--- src/rtl/dtt_xbar_pkg.sv ---
// dtt_xbar_pkg: shared crossbar beat width and beat type for the crossbar and its egress buffers.
package dtt_xbar_pkg;
    localparam int DATA_WIDTH = 32;
    typedef logic [DATA_WIDTH-1:0] dtt_beat_t;
endpackage

--- src/rtl/dtt_egress_fifo_mem.sv ---
// dtt_egress_fifo_mem: DEPTH x DATA_WIDTH storage, one write port, asynchronous read port.
module dtt_egress_fifo_mem #(
    parameter int DATA_WIDTH = 32,
    parameter int DEPTH      = 8
) (
    input  logic                     clk,
    input  logic                     we,
    input  logic [$clog2(DEPTH)-1:0] waddr,
    input  logic [DATA_WIDTH-1:0]    wdata,
    input  logic [$clog2(DEPTH)-1:0] raddr,
    output logic [DATA_WIDTH-1:0]    rdata
);
    logic [DATA_WIDTH-1:0] mem [DEPTH];
    always_ff @(posedge clk)
        if (we) mem[waddr] <= wdata;
    assign rdata = mem[raddr];
endmodule

--- src/rtl/dtt_xbar_egress_buffer.sv ---
// dtt_xbar_egress_buffer: captures no-backpressure crossbar beats into a show-ahead FIFO, drops on full.
// Optional statistics counters are enabled by defining DTT_EGRESS_STATS_EN.
module dtt_xbar_egress_buffer
    import dtt_xbar_pkg::*;
#(
    parameter int DATA_WIDTH   = dtt_xbar_pkg::DATA_WIDTH,
    parameter int DEPTH        = 8,
    parameter int AFULL_THRESH = 6
`ifdef DTT_EGRESS_STATS_EN
   ,parameter int CNT_W        = 16
`endif
) (
    input  logic                     clk,
    input  logic                     rst_n,
    input  logic                     xbar_valid,
    input  logic [DATA_WIDTH-1:0]    xbar_data,
    input  logic                     flush,
    output logic                     m_valid,
    output logic [DATA_WIDTH-1:0]    m_data,
    input  logic                     m_ready,
    output logic [$clog2(DEPTH):0]   level,
    output logic                     almost_full,
    output logic                     drop_pulse
`ifdef DTT_EGRESS_STATS_EN
   ,output logic [CNT_W-1:0]         rx_count,
    output logic [CNT_W-1:0]         drop_count
`endif
);
    localparam int AW = $clog2(DEPTH);
    localparam int PW = AW + 1;

    logic [PW-1:0] wr, rd, wr_nxt, rd_nxt, lvl_nxt;
    logic [DATA_WIDTH-1:0] rdata;
    logic empty, full, pop, push, drop;

    // Extra wrap bit distinguishes full from empty when the address bits match.
    assign empty   = wr == rd;
    assign full    = (wr[AW] != rd[AW]) && (wr[AW-1:0] == rd[AW-1:0]);
    assign m_valid = !empty;
    assign m_data  = empty ? '0 : rdata;
    assign pop     = m_valid && m_ready;
    assign push    = xbar_valid && (!full || pop);
    assign drop    = xbar_valid && full && !pop;
    assign level   = wr - rd;
    assign wr_nxt  = flush ? '0 : wr + PW'(push);
    assign rd_nxt  = flush ? '0 : rd + PW'(pop);
    assign lvl_nxt = wr_nxt - rd_nxt;

    dtt_egress_fifo_mem #(.DATA_WIDTH(DATA_WIDTH), .DEPTH(DEPTH)) u_mem (
        .clk   (clk),
        .we    (push && !flush),
        .waddr (wr[AW-1:0]),
        .wdata (xbar_data),
        .raddr (rd[AW-1:0]),
        .rdata (rdata)
    );

    always_ff @(posedge clk or negedge rst_n) begin
        if (!rst_n) begin
            wr          <= '0;
            rd          <= '0;
            almost_full <= 1'b0;
            drop_pulse  <= 1'b0;
        end else begin
            wr          <= wr_nxt;
            rd          <= rd_nxt;
            almost_full <= lvl_nxt >= PW'(AFULL_THRESH);
            drop_pulse  <= drop && !flush;
        end
    end

`ifdef DTT_EGRESS_STATS_EN
    // Saturating counters survive flush; only reset clears them.
    always_ff @(posedge clk or negedge rst_n) begin
        if (!rst_n) begin
            rx_count   <= '0;
            drop_count <= '0;
        end else begin
            rx_count   <= (push && !flush && !(&rx_count)) ? rx_count + CNT_W'(1) : rx_count;
            drop_count <= (drop && !flush && !(&drop_count)) ? drop_count + CNT_W'(1) : drop_count;
        end
    end
`endif
endmodule
--- config.mk ---
export PLATFORM = asap7
export DESIGN_NAME = dtt_xbar_egress_buffer
export DESIGN_NICKNAME = d
export VERILOG_FILES = /design/src/rtl/dtt_xbar_pkg.sv /design/src/rtl/dtt_egress_fifo_mem.sv /design/src/rtl/dtt_xbar_egress_buffer.sv
export SDC_FILE = /design/constraint.sdc
export NUM_CORES = 1
export LEC_CHECK = 0
export ABC_CLOCK_PERIOD_IN_PS = 700
export BUFFER_PORTS_ARGS = -buffer_cell BUFx2_ASAP7_75t_R
export CAP_MARGIN = 10
export CORE_MARGIN = 2.5
export CORE_UTILIZATION = 40
export CORNER = WC
export DETAILED_ROUTE_END_ITERATION = 6
export PLACE_DENSITY = 0.62
export SLEW_MARGIN = 20
export SYNTH_ARGS = -nofsm -noshare
export SYNTH_HDL_FRONTEND = slang
export SYNTH_SLANG_ARGS = --single-unit
--- constraint.sdc ---
# times in ps, capacitances in fF
create_clock -name clk -period 700 [get_ports clk]
set_input_delay 140 -clock clk [delete_from_list [all_inputs] [get_ports clk]]
set_output_delay 140 -clock clk [all_outputs]
set_load 5 [all_outputs]
--- asap7_excerpts/config.mk ---
# Excerpt of asap7/config.mk
# The design's config.mk overrides what is set with ?=.
export DONT_USE_CELLS          = *x1p*_ASAP7* *xp*_ASAP7*
export DONT_USE_CELLS          += SDF* ICG*
export PLACE_DENSITY ?= 0.60
export MIN_ROUTING_LAYER       ?= M2
export MIN_CLK_ROUTING_LAYER   ?= M4
export MAX_ROUTING_LAYER       ?= M7
--- asap7_excerpts/tech.lef ---
# Excerpt of asap7/lef/asap7_tech_1x_201209.lef
LAYER M2
  TYPE ROUTING ;
  DIRECTION HORIZONTAL ;
  WIDTH 0.018 ;
  PITCH 0.045 0.036 ;
END M2
LAYER M3
  TYPE ROUTING ;
  DIRECTION VERTICAL ;
  PITCH 0.036 ;
  WIDTH 0.018 ;
END M3
LAYER M4
  TYPE ROUTING ;
  DIRECTION HORIZONTAL ;
  PITCH 0.048 ;
  WIDTH 0.024 ;
END M4
LAYER M5
  TYPE ROUTING ;
  DIRECTION VERTICAL ;
  PITCH 0.048 ;
  WIDTH 0.024 ;
END M5
LAYER M6
  TYPE ROUTING ;
  DIRECTION HORIZONTAL ;
  PITCH 0.064 ;
  WIDTH 0.032 ;
END M6
LAYER M7
  TYPE ROUTING ;
  DIRECTION VERTICAL ;
  PITCH 0.064 ;
  WIDTH 0.032 ;
  TYPE ROUTING ;
  DIRECTION VERTICAL ;
END M7
# Excerpt of asap7/lef/asap7sc7p5t_28_R_1x_220121a.lef
SITE asap7sc7p5t
  CLASS CORE ;
  SIZE 0.054 BY 0.270 ;
END asap7sc7p5t
--- asap7_excerpts/setRC.tcl ---
# Excerpt of asap7/setRC.tcl
# kohm/um and fF/um, for estimates until the routed wires are extracted.
set_layer_rc -layer M2 -resistance 4.62311E-02 -capacitance 1.84542E-01
set_layer_rc -layer M3 -resistance 3.63251E-02 -capacitance 1.53955E-01
set_layer_rc -layer M4 -resistance 2.03083E-02 -capacitance 1.89434E-01
set_layer_rc -layer M5 -resistance 1.93005E-02 -capacitance 1.71593E-01
set_layer_rc -layer M6 -resistance 1.18619E-02 -capacitance 1.76146E-01
set_layer_rc -layer M7 -resistance 1.25311E-02 -capacitance 1.47030E-01
set_wire_rc -signal -resistance 3.23151E-02 -capacitance 1.73323E-01
set_wire_rc -clock -resistance 5.13971E-02 -capacitance 1.44549E-01
--- asap7_excerpts/cells.lib ---
/* Parts of the Liberty data used for synthesis and timing (excerpt, values as in the source).
   Cells: for some kinds of gate, the type with the most total area after synthesis (run 1). It also
   covers part of the worst setup path after layout (run 1). Delay tables are given for some arcs of
   that path, cut to the rows and columns near its slews and loads. Of an arc's conditions, only
   those that set its delay on the path are kept. The other tables are samples, cut to their first
   index points. Units and nominal conditions, the same in each file, are given once. Other cells,
   attributes and tables are omitted. */
/* asap7/lib/NLDM/asap7sc7p5t_AO_RVT_SS_nldm_211120.lib.gz */
library (asap7sc7p5t_AO_RVT_SS_nldm_211120) {
  delay_model : table_lookup;
  capacitive_load_unit (1,ff);
  leakage_power_unit : "1pW";
  time_unit : "1ps";
  voltage_unit : "1V";
  nom_temperature : 100;
  nom_voltage : 0.63;
  operating_conditions (PVT_0P63V_100C) {
    process : 1;
    temperature : 100;
    voltage : 0.63;
  }
  power_lut_template (power_template_7x7_x1) {
    variable_1 : input_transition_time;
    variable_2 : total_output_net_capacitance;
  }
  cell (AO21x1_ASAP7_75t_R) {
    area : 0.08748;
    leakage_power () {
      value : 1595.57;
    }
    pin (Y) {
      direction : output;
      function : "(A1 * A2) + (B)";
      internal_power () {
        related_pin : "B";
        when : "(!A1 * !A2)";
        rise_power (power_template_7x7_x1) {
          index_1 ("5, 10, 20");
          index_2 ("0.72, 1.44");
          values ( \
            "0.0825674, 0.085276", \
            "0.0801757, 0.0829891", \
            "0.0757783, 0.0782676" \
          );
        }
      }
    }
    pin (A1) {
      direction : input;
      capacitance : 0.514506;
      rise_capacitance : 0.514506;
      fall_capacitance : 0.50706;
    }
    pin (A2) {
      direction : input;
      capacitance : 0.528252;
      rise_capacitance : 0.528014;
      fall_capacitance : 0.528252;
    }
    pin (B) {
      direction : input;
      capacitance : 0.529141;
      rise_capacitance : 0.525341;
      fall_capacitance : 0.529141;
    }
  }
}
/* asap7/lib/NLDM/asap7sc7p5t_OA_RVT_SS_nldm_211120.lib.gz */
library (asap7sc7p5t_OA_RVT_SS_nldm_211120) {
  lu_table_template (delay_template_7x7_x1) {
    variable_1 : input_net_transition;
    variable_2 : total_output_net_capacitance;
  }
  cell (OA211x2_ASAP7_75t_R) {
    area : 0.11664;
    leakage_power () {
      value : 2244.72;
    }
    pin (Y) {
      direction : output;
      function : "(A1 * B * C) + (A2 * B * C)";
      timing () {
        related_pin : "B";
        timing_sense : positive_unate;
        timing_type : combinational;
        when : "(A1 * A2 * C)";
        cell_fall (delay_template_7x7_x1) {
          index_1 ("80, 160");
          index_2 ("1.44, 2.88, 5.76");
          values ( \
            "79.7972, 85.8514, 95.6142", \
            "105.545, 112.206, 122.343" \
          );
        }
      }
    }
    pin (A1) {
      direction : input;
      capacitance : 0.452518;
      rise_capacitance : 0.450054;
      fall_capacitance : 0.452518;
    }
    pin (A2) {
      direction : input;
      capacitance : 0.481403;
      rise_capacitance : 0.481403;
      fall_capacitance : 0.480953;
    }
    pin (B) {
      direction : input;
      capacitance : 0.364942;
      rise_capacitance : 0.364942;
      fall_capacitance : 0.359935;
    }
    pin (C) {
      direction : input;
      capacitance : 0.375156;
      rise_capacitance : 0.375156;
      fall_capacitance : 0.368269;
    }
  }
}
/* asap7/lib/NLDM/asap7sc7p5t_SEQ_RVT_SS_nldm_220123.lib */
library (asap7sc7p5t_SEQ_RVT_SS_nldm_220123) {
  lu_table_template (delay_template_7x7) {
    variable_1 : input_net_transition;
    variable_2 : total_output_net_capacitance;
  }
  power_lut_template (passive_power_template_7x1) {
    variable_1 : input_transition_time;
  }
  cell (DFFASRHQNx1_ASAP7_75t_R) {
    area : 0.37908;
    pin (QN) {
      direction : output;
      function : "IQN";
      timing () {
        related_pin : "CLK";
        timing_sense : non_unate;
        timing_type : rising_edge;
        cell_rise (delay_template_7x7) {
          index_1 ("20, 40");
          index_2 ("2.88, 5.76");
          values ( \
            "102.605, 124.919", \
            "109.524, 131.846" \
          );
        }
      }
    }
    pin (CLK) {
      direction : input;
      capacitance : 0.433982;
      rise_capacitance : 0.433982;
      fall_capacitance : 0.433396;
    }
    pin (D) {
      direction : input;
      capacitance : 0.527811;
      rise_capacitance : 0.527811;
      fall_capacitance : 0.521693;
    }
    pin (RESETN) {
      direction : input;
      capacitance : 0.704025;
      rise_capacitance : 0.704025;
      fall_capacitance : 0.701066;
    }
    pin (SETN) {
      direction : input;
      capacitance : 1.02641;
      rise_capacitance : 1.02641;
      fall_capacitance : 1.0259;
    }
    ff (IQN,IQNN) {
      clear : "!SETN";
      clocked_on : "CLK";
      next_state : "!D";
      preset : "!RESETN";
    }
  }
  cell (DFFHQNx1_ASAP7_75t_R) {
    area : 0.2916;
    leakage_power () {
      value : 3148.24;
    }
    pin (QN) {
      direction : output;
      function : "IQN";
    }
    pin (CLK) {
      direction : input;
      capacitance : 0.446638;
      rise_capacitance : 0.446567;
      fall_capacitance : 0.446638;
      internal_power () {
        when : "(!D * !QN)";
        fall_power (passive_power_template_7x1) {
          index_1 ("5, 10, 20");
          values ( \
            "0.451302, 0.449199, 0.445102" \
          );
        }
      }
    }
    pin (D) {
      direction : input;
      capacitance : 0.524726;
      rise_capacitance : 0.524726;
      fall_capacitance : 0.518657;
    }
    ff (IQN,IQNN) {
      clocked_on : "CLK";
      next_state : "!D";
    }
  }
}
/* asap7/lib/NLDM/asap7sc7p5t_SIMPLE_RVT_SS_nldm_211120.lib.gz */
library (asap7sc7p5t_SIMPLE_RVT_SS_nldm_211120) {
  lu_table_template (delay_template_7x7_x1) {
    variable_1 : input_net_transition;
    variable_2 : total_output_net_capacitance;
  }
  cell (FAx1_ASAP7_75t_R) {
    area : 0.20412;
    pin (CON) {
      direction : output;
      function : "(!A * !B) + (!A * !CI) + (!B * !CI)";
      timing () {
        related_pin : "CI";
        timing_sense : negative_unate;
        timing_type : combinational;
        when : "(!A * B)";
        cell_rise (delay_template_7x7_x1) {
          index_1 ("20, 40");
          index_2 ("2.88, 5.76");
          values ( \
            "60.1928, 97.097", \
            "66.3862, 103.154" \
          );
        }
      }
    }
    pin (SN) {
      direction : output;
      function : "(A * B * !CI) + (A * !B * CI) + (!A * B * CI) + (!A * !B * !CI)";
    }
    pin (A) {
      direction : input;
      capacitance : 1.68142;
      rise_capacitance : 1.68142;
      fall_capacitance : 1.67812;
    }
    pin (B) {
      direction : input;
      capacitance : 1.83977;
      rise_capacitance : 1.83875;
      fall_capacitance : 1.83977;
    }
    pin (CI) {
      direction : input;
      capacitance : 1.3961;
      rise_capacitance : 1.3915;
      fall_capacitance : 1.3961;
    }
  }
  cell (NOR2x1_ASAP7_75t_R) {
    area : 0.08748;
    leakage_power () {
      value : 1352.53;
    }
    pin (Y) {
      direction : output;
      function : "(!A * !B)";
      timing () {
        related_pin : "A";
        timing_sense : negative_unate;
        timing_type : combinational;
        cell_rise (delay_template_7x7_x1) {
          index_1 ("10, 20, 40");
          index_2 ("1.44, 2.88, 5.76");
          values ( \
            "20.2614, 29.4979, 47.8339", \
            "23.1218, 32.4145, 50.7577", \
            "27.9085, 37.6717, 56.067" \
          );
        }
      }
    }
    pin (A) {
      direction : input;
      capacitance : 0.940205;
      rise_capacitance : 0.913092;
      fall_capacitance : 0.940205;
    }
    pin (B) {
      direction : input;
      capacitance : 0.955654;
      rise_capacitance : 0.955654;
      fall_capacitance : 0.953931;
    }
  }
}
Word level (Yosys, flattened, before mapping):

Memories as Yosys holds them, arrays and structs flattened.
Cells that the tools add are included.

* bits in writable memories: 256
* memories kept: 1
* logic and storage cells: 30
* register bits: 10

Memories
* u_mem.mem: words 8, width 32, read ports 1, clocked after Yosys merged registers in 0, write ports 1, line dtt_egress_fifo_mem.sv:13 `logic [DATA_WIDTH-1:0] mem [DEPTH];`

* add/sub/neg operators: 4
* equality and inequality tests: 3
* $lt $le $gt $ge: 1
* reduce and logical (&&, ||, !) cells: 12
* multiplexer cells: 5

Operators by type and width (count)
* 32-bit 2-to-1 mux: 1
* 4-bit by 1-bit adder with 4-bit output: 2
* 4-bit 2-to-1 mux: 2
* 4-bit subtractor: 2
* 1-bit logical AND: 7
* 4-bit == test: 1
* 4-bit by 3-bit >= comparator with 1-bit output, second input constant: 1
* 1-bit zero test: 4
* 3-bit == test: 1
* 1-bit 2-to-1 mux: 2
* 1-bit logical OR: 1
* 1-bit inequality test: 1

Longest topological paths before layout:

Gate-level depths: netlist (run 1).

* word-level depth: 9
* gate-level depth with buffers: 15

Hierarchy:

A second synthesis (run 1) with hierarchy kept.

* cells, all modules: 1422
* area total of the unflattened synthesis: 180.369 sq um

Modules (own cells, without submodules)
* dtt_egress_fifo_mem: instances 1, cells an instance 1298, area an instance 164.987 sq um
* dtt_xbar_egress_buffer: instances 1, cells an instance 124, area an instance 15.382 sq um

Worst setup path after synthesis (run 1):

Ideal clock, no wire load.

* kind: reg2reg
* start point: register rd[2]
* end point: register almost_full
* stages on the path, launching flop included: 15
* data required time: 663.7 ps
* data arrival time: 703.6 ps
* library setup time: 36.3 ps
* period minus slack after synthesis: 740.0 ps
* setup slack: -40.0 ps
* cells stage by stage: DFFASRHQNx1 > BUFx2 > XOR2x2 > OR3x1 > NOR2x1 > INVx2 > AND2x2 > NAND2x1 > XNOR2x2 > OR2x2 > BUFx2 > FAx1 > OA211x2 > OR3x1 > OAI21x1

* cells in the longest elaborated chain, start to end: 9

Ends and longest elaborated chain
* start: declaration: line dtt_xbar_egress_buffer.sv:32 `logic [PW-1:0] wr, rd, wr_nxt, rd_nxt, lvl_nxt;`
* start signal: assignment: line dtt_xbar_egress_buffer.sv:66 `rd <= rd_nxt;`
* 4-bit == test / 3-bit == test (equally long branches): line dtt_xbar_egress_buffer.sv:37, dtt_xbar_egress_buffer.sv:38
* 1-bit zero test / 1-bit logical AND (equally long branches): line dtt_xbar_egress_buffer.sv:39, dtt_xbar_egress_buffer.sv:38
* 1-bit logical AND / 1-bit zero test (equally long branches): line dtt_xbar_egress_buffer.sv:41, dtt_xbar_egress_buffer.sv:42
* 1-bit logical OR: line dtt_xbar_egress_buffer.sv:42 `assign push = xbar_valid && (!full || pop);`
* 1-bit logical AND: line dtt_xbar_egress_buffer.sv:42
* 4-bit by 1-bit adder with 4-bit output: line dtt_xbar_egress_buffer.sv:45 `assign wr_nxt = flush ? '0 : wr + PW'(push);`
* 4-bit 2-to-1 mux: line dtt_xbar_egress_buffer.sv:45
* 4-bit subtractor *: line dtt_xbar_egress_buffer.sv:47 `assign lvl_nxt = wr_nxt - rd_nxt;`
* 4-bit by 3-bit >= comparator with 1-bit output *: line dtt_xbar_egress_buffer.sv:67 `almost_full <= lvl_nxt >= PW'(AFULL_THRESH);`
* end signal: assignment: line dtt_xbar_egress_buffer.sv:67
* end: declaration: line dtt_xbar_egress_buffer.sv:22 `output logic almost_full,`

Mark *: on every way between the ends. The rest lies on a longest branch, timed or not.

Worst setup path in the final report (run 1):

* start point: register rd[0]
* end point: register almost_full

The elaborated chain is that of the path after synthesis.

Use of the excerpt's cells after synthesis (run 1):

Instances and area
* DFFHQNx1: count 256, area of all instances 74.650 sq um
* AO21x1: count 224, area of all instances 19.596 sq um
* NOR2x1: count 196, area of all instances 17.146 sq um
* OA211x2: count 133, area of all instances 15.513 sq um
* DFFASRHQNx1: count 10, area of all instances 3.791 sq um
* FAx1: count 3, area of all instances 0.612 sq um
* other types (27): count 638, area of all instances 50.899 sq um
* total: count 1460, area of all instances 182.206 sq um

Worst setup path after layout (run 1), arc by arc:

Loads are pin plus wire capacitance. Wire resistance can move a delay away from a plain table lookup.

* kind: reg2reg
* launch clock arrival: 123.1 ps

Arcs
* DFFASRHQNx1: pins CLK to QN, edge in and out rise to rise, wire delay to the input 0.0 ps, slew at the input 22.0 ps, fanout 4, load capacitance 3.67 fF, arc delay 109.3 ps, output arrival 232.4 ps
* XNOR2x1: pins A to Y, edge in and out rise to rise, wire delay to the input 0.2 ps, slew at the input 74.5 ps, fanout 2, load capacitance 2.93 fF, arc delay 55.6 ps, output arrival 288.2 ps
* INVx3: pins A to Y, edge in and out rise to fall, wire delay to the input 0.5 ps, slew at the input 63.6 ps, fanout 3, load capacitance 1.79 fF, arc delay 19.2 ps, output arrival 308.0 ps
* OR3x1: pins C to Y, edge in and out fall to fall, wire delay to the input 0.1 ps, slew at the input 20.5 ps, fanout 2, load capacitance 1.72 fF, arc delay 53.6 ps, output arrival 361.7 ps
* NOR2x1: pins A to Y, edge in and out fall to rise, wire delay to the input 0.2 ps, slew at the input 29.3 ps, fanout 2, load capacitance 1.82 fF, arc delay 27.8 ps, output arrival 389.7 ps
* INVx2: pins A to Y, edge in and out rise to fall, wire delay to the input 0.2 ps, slew at the input 34.5 ps, fanout 2, load capacitance 3.31 fF, arc delay 22.3 ps, output arrival 412.1 ps
* AND2x4: pins B to Y, edge in and out fall to fall, wire delay to the input 0.2 ps, slew at the input 24.7 ps, fanout 2, load capacitance 1.89 fF, arc delay 32.5 ps, output arrival 444.7 ps
* NAND2x1: pins B to Y, edge in and out fall to rise, wire delay to the input 0.1 ps, slew at the input 12.5 ps, fanout 1, load capacitance 1.09 fF, arc delay 17.3 ps, output arrival 462.2 ps
* XNOR2x2: pins A to Y, edge in and out rise to fall, wire delay to the input 0.1 ps, slew at the input 25.6 ps, fanout 1, load capacitance 0.54 fF, arc delay 54.2 ps, output arrival 516.5 ps
* OR2x2: pins B to Y, edge in and out fall to fall, wire delay to the input 0.0 ps, slew at the input 15.0 ps, fanout 2, load capacitance 2.16 fF, arc delay 39.9 ps, output arrival 556.5 ps
* FAx1: pins CI to CON, edge in and out fall to rise, wire delay to the input 0.2 ps, slew at the input 21.6 ps, fanout 4, load capacitance 2.95 fF, arc delay 61.5 ps, output arrival 618.1 ps
* FAx1: pins CON to SN, edge in and out rise to fall, wire delay to the input 0.0 ps, slew at the input 113.2 ps, fanout 3, load capacitance 1.60 fF, arc delay 47.9 ps, output arrival 666.0 ps
* OA211x2: pins B to Y, edge in and out fall to fall, wire delay to the input 0.1 ps, slew at the input 81.7 ps, fanout 1, load capacitance 0.83 fF, arc delay 77.7 ps, output arrival 743.9 ps
* OR3x1: pins A to Y, edge in and out fall to fall, wire delay to the input 0.1 ps, slew at the input 21.3 ps, fanout 1, load capacitance 1.29 fF, arc delay 47.9 ps, output arrival 791.9 ps
* OAI21x1: pins B to Y, edge in and out fall to rise, wire delay to the input 0.1 ps, slew at the input 24.6 ps, fanout 1, load capacitance 0.62 fF, arc delay 13.6 ps, output arrival 805.7 ps

* data arrival time: 805.7 ps
* data required time: 795.4 ps
* setup slack: -10.3 ps

==> impl_metrics.tcl, run 1 <==
set metrics [dict create \
    violations "negative setup slack" \
    grt_max_degree 86 \
    totalWireLength_um 4281 \
    dp_cells 1625 \
    clk_pin_slew_ps 22 \
    path_delay_family "simple AND/OR/NAND/NOR gates" \
    chipHeight_um 26.34 \
    wl_m3_um 2090 \
    critPathMostFrequentCell "OR3x1" \
    dr.pass1.iters 4 \
    first_iter_violations 300 \
    fin_worst_skew_ps 9.848 \
    pwr-share-seq_pct 40.8 \
    dpl-instance-area_um2 187.5 \
    reg2regPathDepth 13 \
    dieArea_um2 693.9 \
    start_util_pct 40.66 \
    cp-start-kind "flip-flop" \
    hold_viol 0 \
    fill_cells 2299 \
    cp_data_arrival_time_ps 806 \
    synth_ff_type "DFFHQNx1" \
    clock_latency_ps 123 \
    power_leakage_nw 2669 \
    rsz0062_at_grt "yes" \
    fmax_mhz 1408 \
    syn2layout_area_growth_pct 14.31 \
    power.share.clock_pct 21.8 \
    path_class "reg -> reg" \
    cp_num_buf_inv 2 \
    cts_buffer_depth 3 \
    cts_tree "built" \
    cts.sinks 266 \
    grt_pass1_vias 10680 \
    p_sw_w 0.0004054 \
    drive_gt1_share_pct 28.78 \
    p_sw_share_pct 30.40 \
    wire_per_inst_um 2.515 \
    worstReg2RegEnd "almost_full" \
    cp_slowest_stage_delay_ps 109 \
    setup_violations 8 \
    drt-m2-wl_um 1731 \
    fin_ws_ps -10.27 \
    ir_drop_v 0.002727 \
    netlist_instances 1460 \
    endpoint_kind "flip-flop" \
    worst_slew_pin_slew_ps 182.8 \
    hp-class "in -> async" \
    synth_warnings 1 \
    ant_nets 0 \
    ys_ff_latch 266 \
    vias 12570 \
    core-area_um2 448.1 \
    min_period_over_period_pct 101.5 \
    grt_overflow_total 0 \
    num_io_pins 76 \
    gr-usage-all-layers_pct 6.491 \
    numCtsBuffers 17 \
    status "finished with violations" \
    synth-seq-area-share_pct 43.05 \
    min_period_ps 710.3 \
    dp_hpwl_um 2274 \
    pwr-share-comb_pct 37.4 \
    viasPerCell 7.386 \
    grt_first_pass_wirelength_um 5900 \
    final_cell_count_no_fill 1702 \
    htreeDepth 1 \
    crit_slowest_cell "FAx1" \
    gp_congestion 0.5282 \
    syn_area_um2 182.2 \
    drv_cap 0 \
    critPathMaxFanout 4 \
    portBuffers 75 \
    slew_headroom_pct 42.87 \
    ys_types 33 \
    syn_area_per_cell_um2 0.1248 \
    reg2reg_from "rd[0]" \
    rows 78 \
    r2r_setup_slack_ps -10 \
    async_reset_ff_share_pct 3.759 \
    cts-root-buf "BUFx8" \
    route.m4.wl_um 360 \
    p_per_area_mw_per_mm2 6404 \
    stdcell_area_um2 208.3 \
    die_w_um 26.34 \
    diodes 0 \
    drc 0 \
    cp.required_ps 795 \
    p_int_w 0.0009257 \
    nets 1575 \
    maxSlewViolCount 0 \
    path_cells "XNOR2x1 -> INVx3 -> OR3x1 -> NOR2x1 -> INVx2 -> AND2x4 -> NAND2x1 -> XNOR2x2 -> OR2x2 -> FAx1 -> OA211x2 -> OR3x1 -> OAI21x1" \
]
## registers in the layout (all words and copies together), names as in the netlist
signal / cells
almost_full: 1
u_mem.mem: 256
rd: 4
wr: 4
drop_pulse: 1
## what timing repair did
item / 4_1_cts / 5_1_grt
hold buffers: 0 / 0
endpoints found under the setup margin: 35 / 35
pin swaps: 2 / 84
gates cloned: 4 / 26
endpoints found under the hold margin: 0 / 0
setup buffers: 7 / 10
gates resized for setup: 44 / 139
## Yosys cell counts (2+ instances only)
| cell | count | area [µm²] |
|---|---|---|
| AND2x2 | 35 | 3.062 |
| OR3x1 | 71 | 6.211 |
| OA21x2 | 35 | 3.572 |
| XOR2x2 | 4 | 0.6415 |
| OA211x2 | 133 | 15.51 |
| AND4x1 | 2 | 0.2041 |
| BUFx2 | 83 | 6.051 |
| XNOR2x2 | 8 | 1.283 |
| BUFx6f | 6 | 0.8748 |
| OR2x2 | 2 | 0.1750 |
| AO21x1 | 224 | 19.60 |
| AND3x1 | 39 | 3.412 |
| NAND2x1 | 166 | 14.52 |
| BUFx3 | 25 | 2.187 |
| DFFHQNx1 | 256 | 74.65 |
| INVx1 | 144 | 6.299 |
| FAx1 | 3 | 0.6124 |
| NOR2x1 | 196 | 17.15 |
| NOR3x2 | 2 | 0.5832 |
| OAI21x1 | 3 | 0.3499 |
| OR4x1 | 2 | 0.2041 |
| DFFASRHQNx1 | 10 | 3.791 |
## worst reg2reg max path, stage delays in order, from the launching register on
cell         delay [ps]
DFFASRHQNx1         109
XNOR2x1              56
INVx3                20
OR3x1                54
NOR2x1               28
INVx2                22
AND2x4               33
NAND2x1              17
XNOR2x2              54
OR2x2                40
FAx1                110
OA211x2              78
OR3x1                48
OAI21x1              14
## worst max-delay path by stage
stage / startpoint / end / slack, ps / cells past startpoint
2_1_floorplan: rd[2] / almost_full / -18 / 14
3_3_place_gp: m_ready / almost_full / -1 / 10
3_5_place_dp: m_ready / almost_full / -7 / 10
4_1_cts: rd[0] / almost_full / -10 / 13
5_1_grt: rd[0] / almost_full / -36 / 13
6_report: rd[0] / almost_full / -10 / 13
## final cells by class
cell class	instances	area [µm²]	share of cell area (%)
clock buffers	25	6.678	3.206
clock inverters	5	0.7873	0.3780
inverters	146	6.605	3.171
multi-input cells	932	89.75	43.09
flip-flops and latches	266	78.44	37.66
well taps	156	4.549	2.184
tie cells	10	0.4374	0.2100
repair buffers	162	21.02	10.09
## layer usage
layer | part of all wire, % | vias to the layer above | track usage (%)
M1 | - | 4915 | -
M2 | 40 | 7004 | 15.42
M3 | 49 | 557 | 13.05
M4 | 8.4 | 95 | 1.785
M5 | 2.3 | 0 | 1.179
M6 | 0 | 0 | 0
M7 | 0 | - | 0
## metrics by stage
stage	hold WS [ps]	worst slack [ps]	util (%)	total power, W	TNS, ps
floorplan	94.63	-18.28	-	0.0008938	-18.28
global placement	96.44	-1.033	41.84	0.0009516	-1.033
detailed placement	96.32	-6.596	41.84	0.0009532	-6.596
CTS	12.86	-9.852	44.03	0.001254	-10.14
global route	11.95	-35.55	46.48	0.001376	-577.4
finish	17.27	-10.27	46.48	0.001334	-35.55
## layout by cell type, fill, tap and decap left out, types with 4 or more instances in the layout
master,synthesis,layout
NAND2x1,166,140
AND3x1,39,39
OR3x1,71,71
AND2x2,35,32
BUFx4,0,4
NAND2x2,1,27
XOR2x2,4,4
BUFx4f,1,4
BUFx16f,0,21
BUFx3,25,33
TIEHIx1,1,10
DFFHQNx1,256,256
OA211x2,133,133
BUFx6f,6,20
XNOR2x2,8,8
AO21x1,224,224
NOR2x1,196,196
INVx1,144,141
DFFASRHQNx1,10,10
BUFx12f,0,24
OA21x2,35,35
BUFx2,83,68
## cells by family after synthesis
family	Yosys count	synth area share [%]
xor+xnor	13	1.152
other cells	1	0.02401
compound gates	396	21.49
fa+ha+maj	3	0.3361
buf+inv	261	8.594
simple gates	520	25.36
flops	266	43.05
## power by group through the flow
stage	logic, W	clock network, W	registers, W
5_1_grt	0.000522	0.000305	0.000549
3_3_place_gp	0.000399	0	0.000552
3_5_place_dp	0.000401	0	0.000552
4_1_cts	0.000417	0.000295	0.000542
6_report	0.000498	0.000291	0.000544
2_1_floorplan	0.000346	0	0.000548
No activity file was read; power rests on OpenSTA's default activity.
==> inputs of run 2 (changes only) <==
- ABC_CLOCK_PERIOD_IN_PS: 700 -> 905
- PLACE_DENSITY: 0.62 -> 0.6
- clock period: 700 -> 905 ps (I/O delays scaled with it)
==> impl_metrics.tcl, run 2 (same netlist as run 1, synthesis figures left out) <==
set metrics [dict create \
    status "finished clean" \
    vias 11980 \
    p_per_area_mw_per_mm2 4844 \
    mostFrequentLayoutCell "DFFHQNx1" \
    maxSlewViolCount 0 \
    rows 78 \
    core-area_um2 448.1 \
    grt_pass1_vias 10550 \
    drc 0 \
    max_flop_register "u_mem.mem" \
    cts_hold_buf 0 \
    fin_ws_ps 49.28 \
    totalWireLength_um 3808 \
    htreeDepth 1 \
    nets 1520 \
    min_period_over_period_pct 94.55 \
    numCtsBuffers 17 \
    cts.sinks 266 \
    dieArea_um2 693.9 \
    num_io_pins 76 \
    path_class "reg -> out" \
    cts_buffer_depth 3 \
    stdcell_area_um2 193.7 \
    clock_latency_ps 125 \
    cts-root-buf "BUFx8" \
    cp.required_ps 724 \
    gp_congestion 0.5454 \
    grt_overflow_total 0 \
    syn2layout_area_growth_pct 6.330 \
    drive_gt1_share_pct 24.24 \
    grt_max_degree 84 \
    fin_worst_skew_ps 13.41 \
    largestRegisters "u_mem.mem x256, rd x4, wr x4" \
    postCtsSetupRepairBufs 0 \
    clk_pin_slew_ps 23 \
    wl_m3_um 1803 \
    ant_nets 0 \
    hp-class "in -> async" \
    slew_headroom_pct 21.11 \
    hold_viol 0 \
    min_period_ps 855.7 \
    drt-m2-wl_um 1596 \
    chipHeight_um 26.34 \
    route.m4.wl_um 313 \
    drv_cap 0 \
    worst_slew_pin_slew_ps 252.4 \
    ctsResizeCount 0 \
    dp_slack_ps 135.5 \
    setup_violations 0 \
    fmax_mhz 1169 \
    multi_input_area_um2 88.06 \
    dp_hpwl_um 2274 \
    dr.pass1.iters 4 \
    fin_setup_tns_ps 0 \
    cp_data_arrival_time_ps 675 \
    seqCellArea_um2 78.44 \
    layout_common_cells "DFFHQNx1, AO21x1, NOR2x1, NAND2x1, INVx1" \
    power_leakage_nw 2291 \
    portBuffers 75 \
    rsz0062_at_grt "no" \
    cts_tree "built" \
    cp-start-kind "flip-flop" \
    endpoint_kind "primary output" \
    die_w_um 26.34 \
    fill_cells 2231 \
    start_util_pct 40.66 \
    critPathMaxFanout 46 \
    grt_first_pass_wirelength_um 5812 \
    largest_reg_flops 256 \
    diodes 0 \
    ir_drop_v 0.002519 \
    first_iter_violations 267 \
    wire_per_inst_um 2.315 \
    gr-usage-all-layers_pct 6.354 \
    dpl-instance-area_um2 186.2 \
    viasPerCell 7.282 \
]
[run 2: cell count changes in the layout (fill, tap and decap cells not counted), sizes merged]
| cell | previous run | this run |
|---|---|---|
| BUF | 187 | 131 |
| CKINVDC | 1 | 0 |
[run 2: cell type report]
| class | instances | area share, % |
|---|---|---|
| sequential | 266 | 40.49 |
| tap | 156 | 2.348 |
| clock inverter | 4 | 0.1957 |
| multi-input combinational | 932 | 45.45 |
| timing repair buffer | 107 | 4.801 |
| inverter | 146 | 3.341 |
| clock buffer | 24 | 3.146 |
| tie | 10 | 0.2258 |
[run 2: critical path: stages, from the launching register on]
cell and delay (ps):
DFFASRHQNx1 127, BUFx4 111, INVx1 63, AND2x2 50, FAx1 42, FAx1 83, INVx1 22, BUFx2 46
[run 2: metal layers]
layer  track usage, %  share of wire, %  up-vias
M1                  -                 -     4803
M2              15.06                42     6615
M3              12.70                47      484
M4              1.895               8.2       77
M5              1.145               2.5        0
M6                  0                 0        0
M7                  0                 0        -
[run 2: metrics by stage]
step                      total power [W]  std cells  hold slack (ps)  utilization [%]
after floorplan                 0.0006913       1469            94.63                -
after global placement          0.0007358       1613            96.49            41.56
after detailed placement        0.0007369       1613            96.73            41.56
after CTS                       0.0009416       1641            53.83            43.00
after global routing            0.0009720       1645            52.50            43.24
final                           0.0009385       1645            56.67            43.24
[run 2: power by group]
part           internal (W)  total, W  switching [W]  leakage (nW)
logic              0.000162  0.000312       0.000148          1310
registers          0.000377  0.000419      0.0000415           843
clock network      0.000111  0.000207      0.0000959           136
total              0.000651  0.000938       0.000286          2290
[run 2: path summary, 6_finish.rpt]
| check | start | end | slack (ps) | cells after the start |
|---|---|---|---|---|
| max | rd[0] | level[2] | 49 | 7 |
| max in group asynchronous | rst_n | rd[0] | 818 | 1 |
| max reg2reg | wr[0] | almost_full | 137 | 11 |
| min | rst_n | almost_full | 57 | 1 |
| min reg2reg | u_mem.mem[1][10] | u_mem.mem[1][10] | 97 | 2 |
| min in group clk | flush | rd[0] | 94 | 2 |
==> inputs of run 3 (changes only) <==
- PLACE_DENSITY: 0.6 -> 0.65
==> impl_metrics.tcl, run 3 (same netlist as run 1, synthesis figures left out) <==
set metrics [dict create \
    status "finished clean" \
    core-area_um2 448.1 \
    die_w_um 26.34 \
    path_class "reg -> out" \
    setup.worst_path.start "rd[0]" \
    nets 1520 \
    hold_viol 0 \
    cp_slowest_stage_delay_ps 102 \
    viasPerCell 7.351 \
    grt_first_pass_wirelength_um 5755 \
    gp_congestion 0.5448 \
    largest_reg_flops 256 \
    vias 12100 \
    cts.sinks 266 \
    gr-usage-all-layers_pct 6.278 \
    cp.required_ps 724 \
    fin_setup_tns_ps 0 \
    ctsResizeCount 0 \
    p_sw_w 0.0002848 \
    htreeDepth 1 \
    worstReg2RegEnd "almost_full" \
    min_period_ps 894.0 \
    clk_pin_slew_ps 23 \
    endpoint_kind "primary output" \
    dieArea_um2 693.9 \
    dp_hpwl_um 2286 \
    rows 78 \
    fin_util_pct 43.35 \
    syn2layout_area_growth_pct 6.602 \
    cts_tree "built" \
    diodes 0 \
    maxSlewViolCount 0 \
    postCtsSetupRepairBufs 0 \
    first_iter_violations 282 \
    drc 0 \
    power.share.clock_pct 23.1 \
    totalWireLength_um 3760 \
    slew_headroom_pct 10.61 \
    cts-root-buf "BUFx8" \
    drv_cap 0 \
    hp-class "in -> async" \
    total_power_w 0.0009492 \
    max_flop_register "u_mem.mem" \
    fmax_mhz 1119 \
    fin_worst_skew_ps 10.77 \
    wire_per_inst_um 2.284 \
    crit_slowest_cell "DFFASRHQNx1" \
    dr.pass1.iters 4 \
    path_cells "BUFx6f -> BUFx6f -> NAND2x1 -> OA211x2 -> OR3x1 -> AND3x1 -> BUFx2" \
    reg2reg_from "wr[0]" \
    min_period_over_period_pct 98.79 \
    critPathMaxFanout 82 \
    portBuffers 75 \
    start_util_pct 40.66 \
    cts_buffer_depth 3 \
    grt_max_degree 83 \
    ir_drop_v 0.001630 \
    num_io_pins 76 \
    layout_common_cells "DFFHQNx1, AO21x1, NOR2x1, NAND2x1, INVx1" \
    p_per_area_mw_per_mm2 4887 \
    clock_latency_ps 121 \
    worst_slew_pin_slew_ps 286.0 \
    largestRegisters "u_mem.mem x256, rd x4, wr x4" \
    cp-start-kind "flip-flop" \
    pwr-share-seq_pct 44.1 \
    ant_nets 0 \
    worst_hold_slack_ps 59.98 \
    mostFrequentLayoutCell "DFFHQNx1" \
    numCtsBuffers 16 \
    dpl-instance-area_um2 186.4 \
    p_int_w 0.0006621 \
    cts_hold_buf 0 \
    setup.worst_path.end "m_data[23]" \
    reg2regPathDepth 11 \
    drive_gt1_share_pct 24.30 \
    grt_overflow_total 0 \
    chipHeight_um 26.34 \
    grt_pass1_vias 10530 \
    rsz0062_at_grt "no" \
    cp_data_arrival_time_ps 713 \
    stdcell_area_um2 194.2 \
    setup_violations 0 \
    power_leakage_nw 2311 \
    p_sw_share_pct 30.00 \
    pwr-share-comb_pct 32.8 \
    r2r_setup_slack_ps 126 \
    critPathMostFrequentCell "BUFx6f" \
]
## run 3: cell count changes in the layout (fill, tap and decap cells not counted), sizes merged
cell / before / now
INV: 150 / 149
BUF: 131 / 133
## run 3: area by class of cell
| type | count | area, µm² |
|---|---|---|
| clock inverter | 3 | 0.2624 |
| timing repair buffer | 108 | 9.244 |
| tie | 10 | 0.4374 |
| clock buffer | 25 | 6.765 |
| multi-input combinational | 932 | 88.06 |
| fill | 2184 | 253.8 |
| sequential | 266 | 78.44 |
| tap | 156 | 4.549 |
| inverter | 146 | 6.474 |
## run 3: worst min path at each step
stage,startpoint,endpoint,cells after the start
6_report,rst_n,wr[2],1
2_1_floorplan,u_mem.mem[1][0],u_mem.mem[1][0],2
4_1_cts,rst_n,rd[3],1
3_3_place_gp,u_mem.mem[1][27],u_mem.mem[1][27],2
3_5_place_dp,u_mem.mem[1][20],u_mem.mem[1][20],2
5_1_grt,rst_n,rd[2],1
## run 3: per-stage QoR
step                cells  setup slack, ps
finish               1646            10.95
global route         1646            7.875
floorplan            1469            165.0
global placement     1612            144.5
detailed placement   1614            128.1
CTS                  1642            6.166
## run 3: power by group through the flow
stage	sequential, W	combinational (W)	clock [W]
after floorplan	0.000424	0.000267	0
after global placement	0.000427	0.000307	0
after detailed placement	0.000427	0.000309	0
after CTS	0.000419	0.000311	0.000223
after global routing	0.000422	0.000328	0.000231
final	0.000419	0.000311	0.000219
## run 3: metal layers
layer	wire length, µm	up-vias	global-route usage, %
M7	0	-	0
M6	0	0	0
M5	85	0	1.128
M4	313	80	1.653
M3	1791	496	12.49
M2	1570	6720	15.15
M1	-	4804	-
## run 3: worst max-delay path, delay by kind of cell (launching register included)
kind / cells / cell delay, ps
and+or+nand+nor: 3 / 106
buffers and inverters: 3 / 210
AOI/OAI and AO/OA: 1 / 69
DFF: 1 / 102
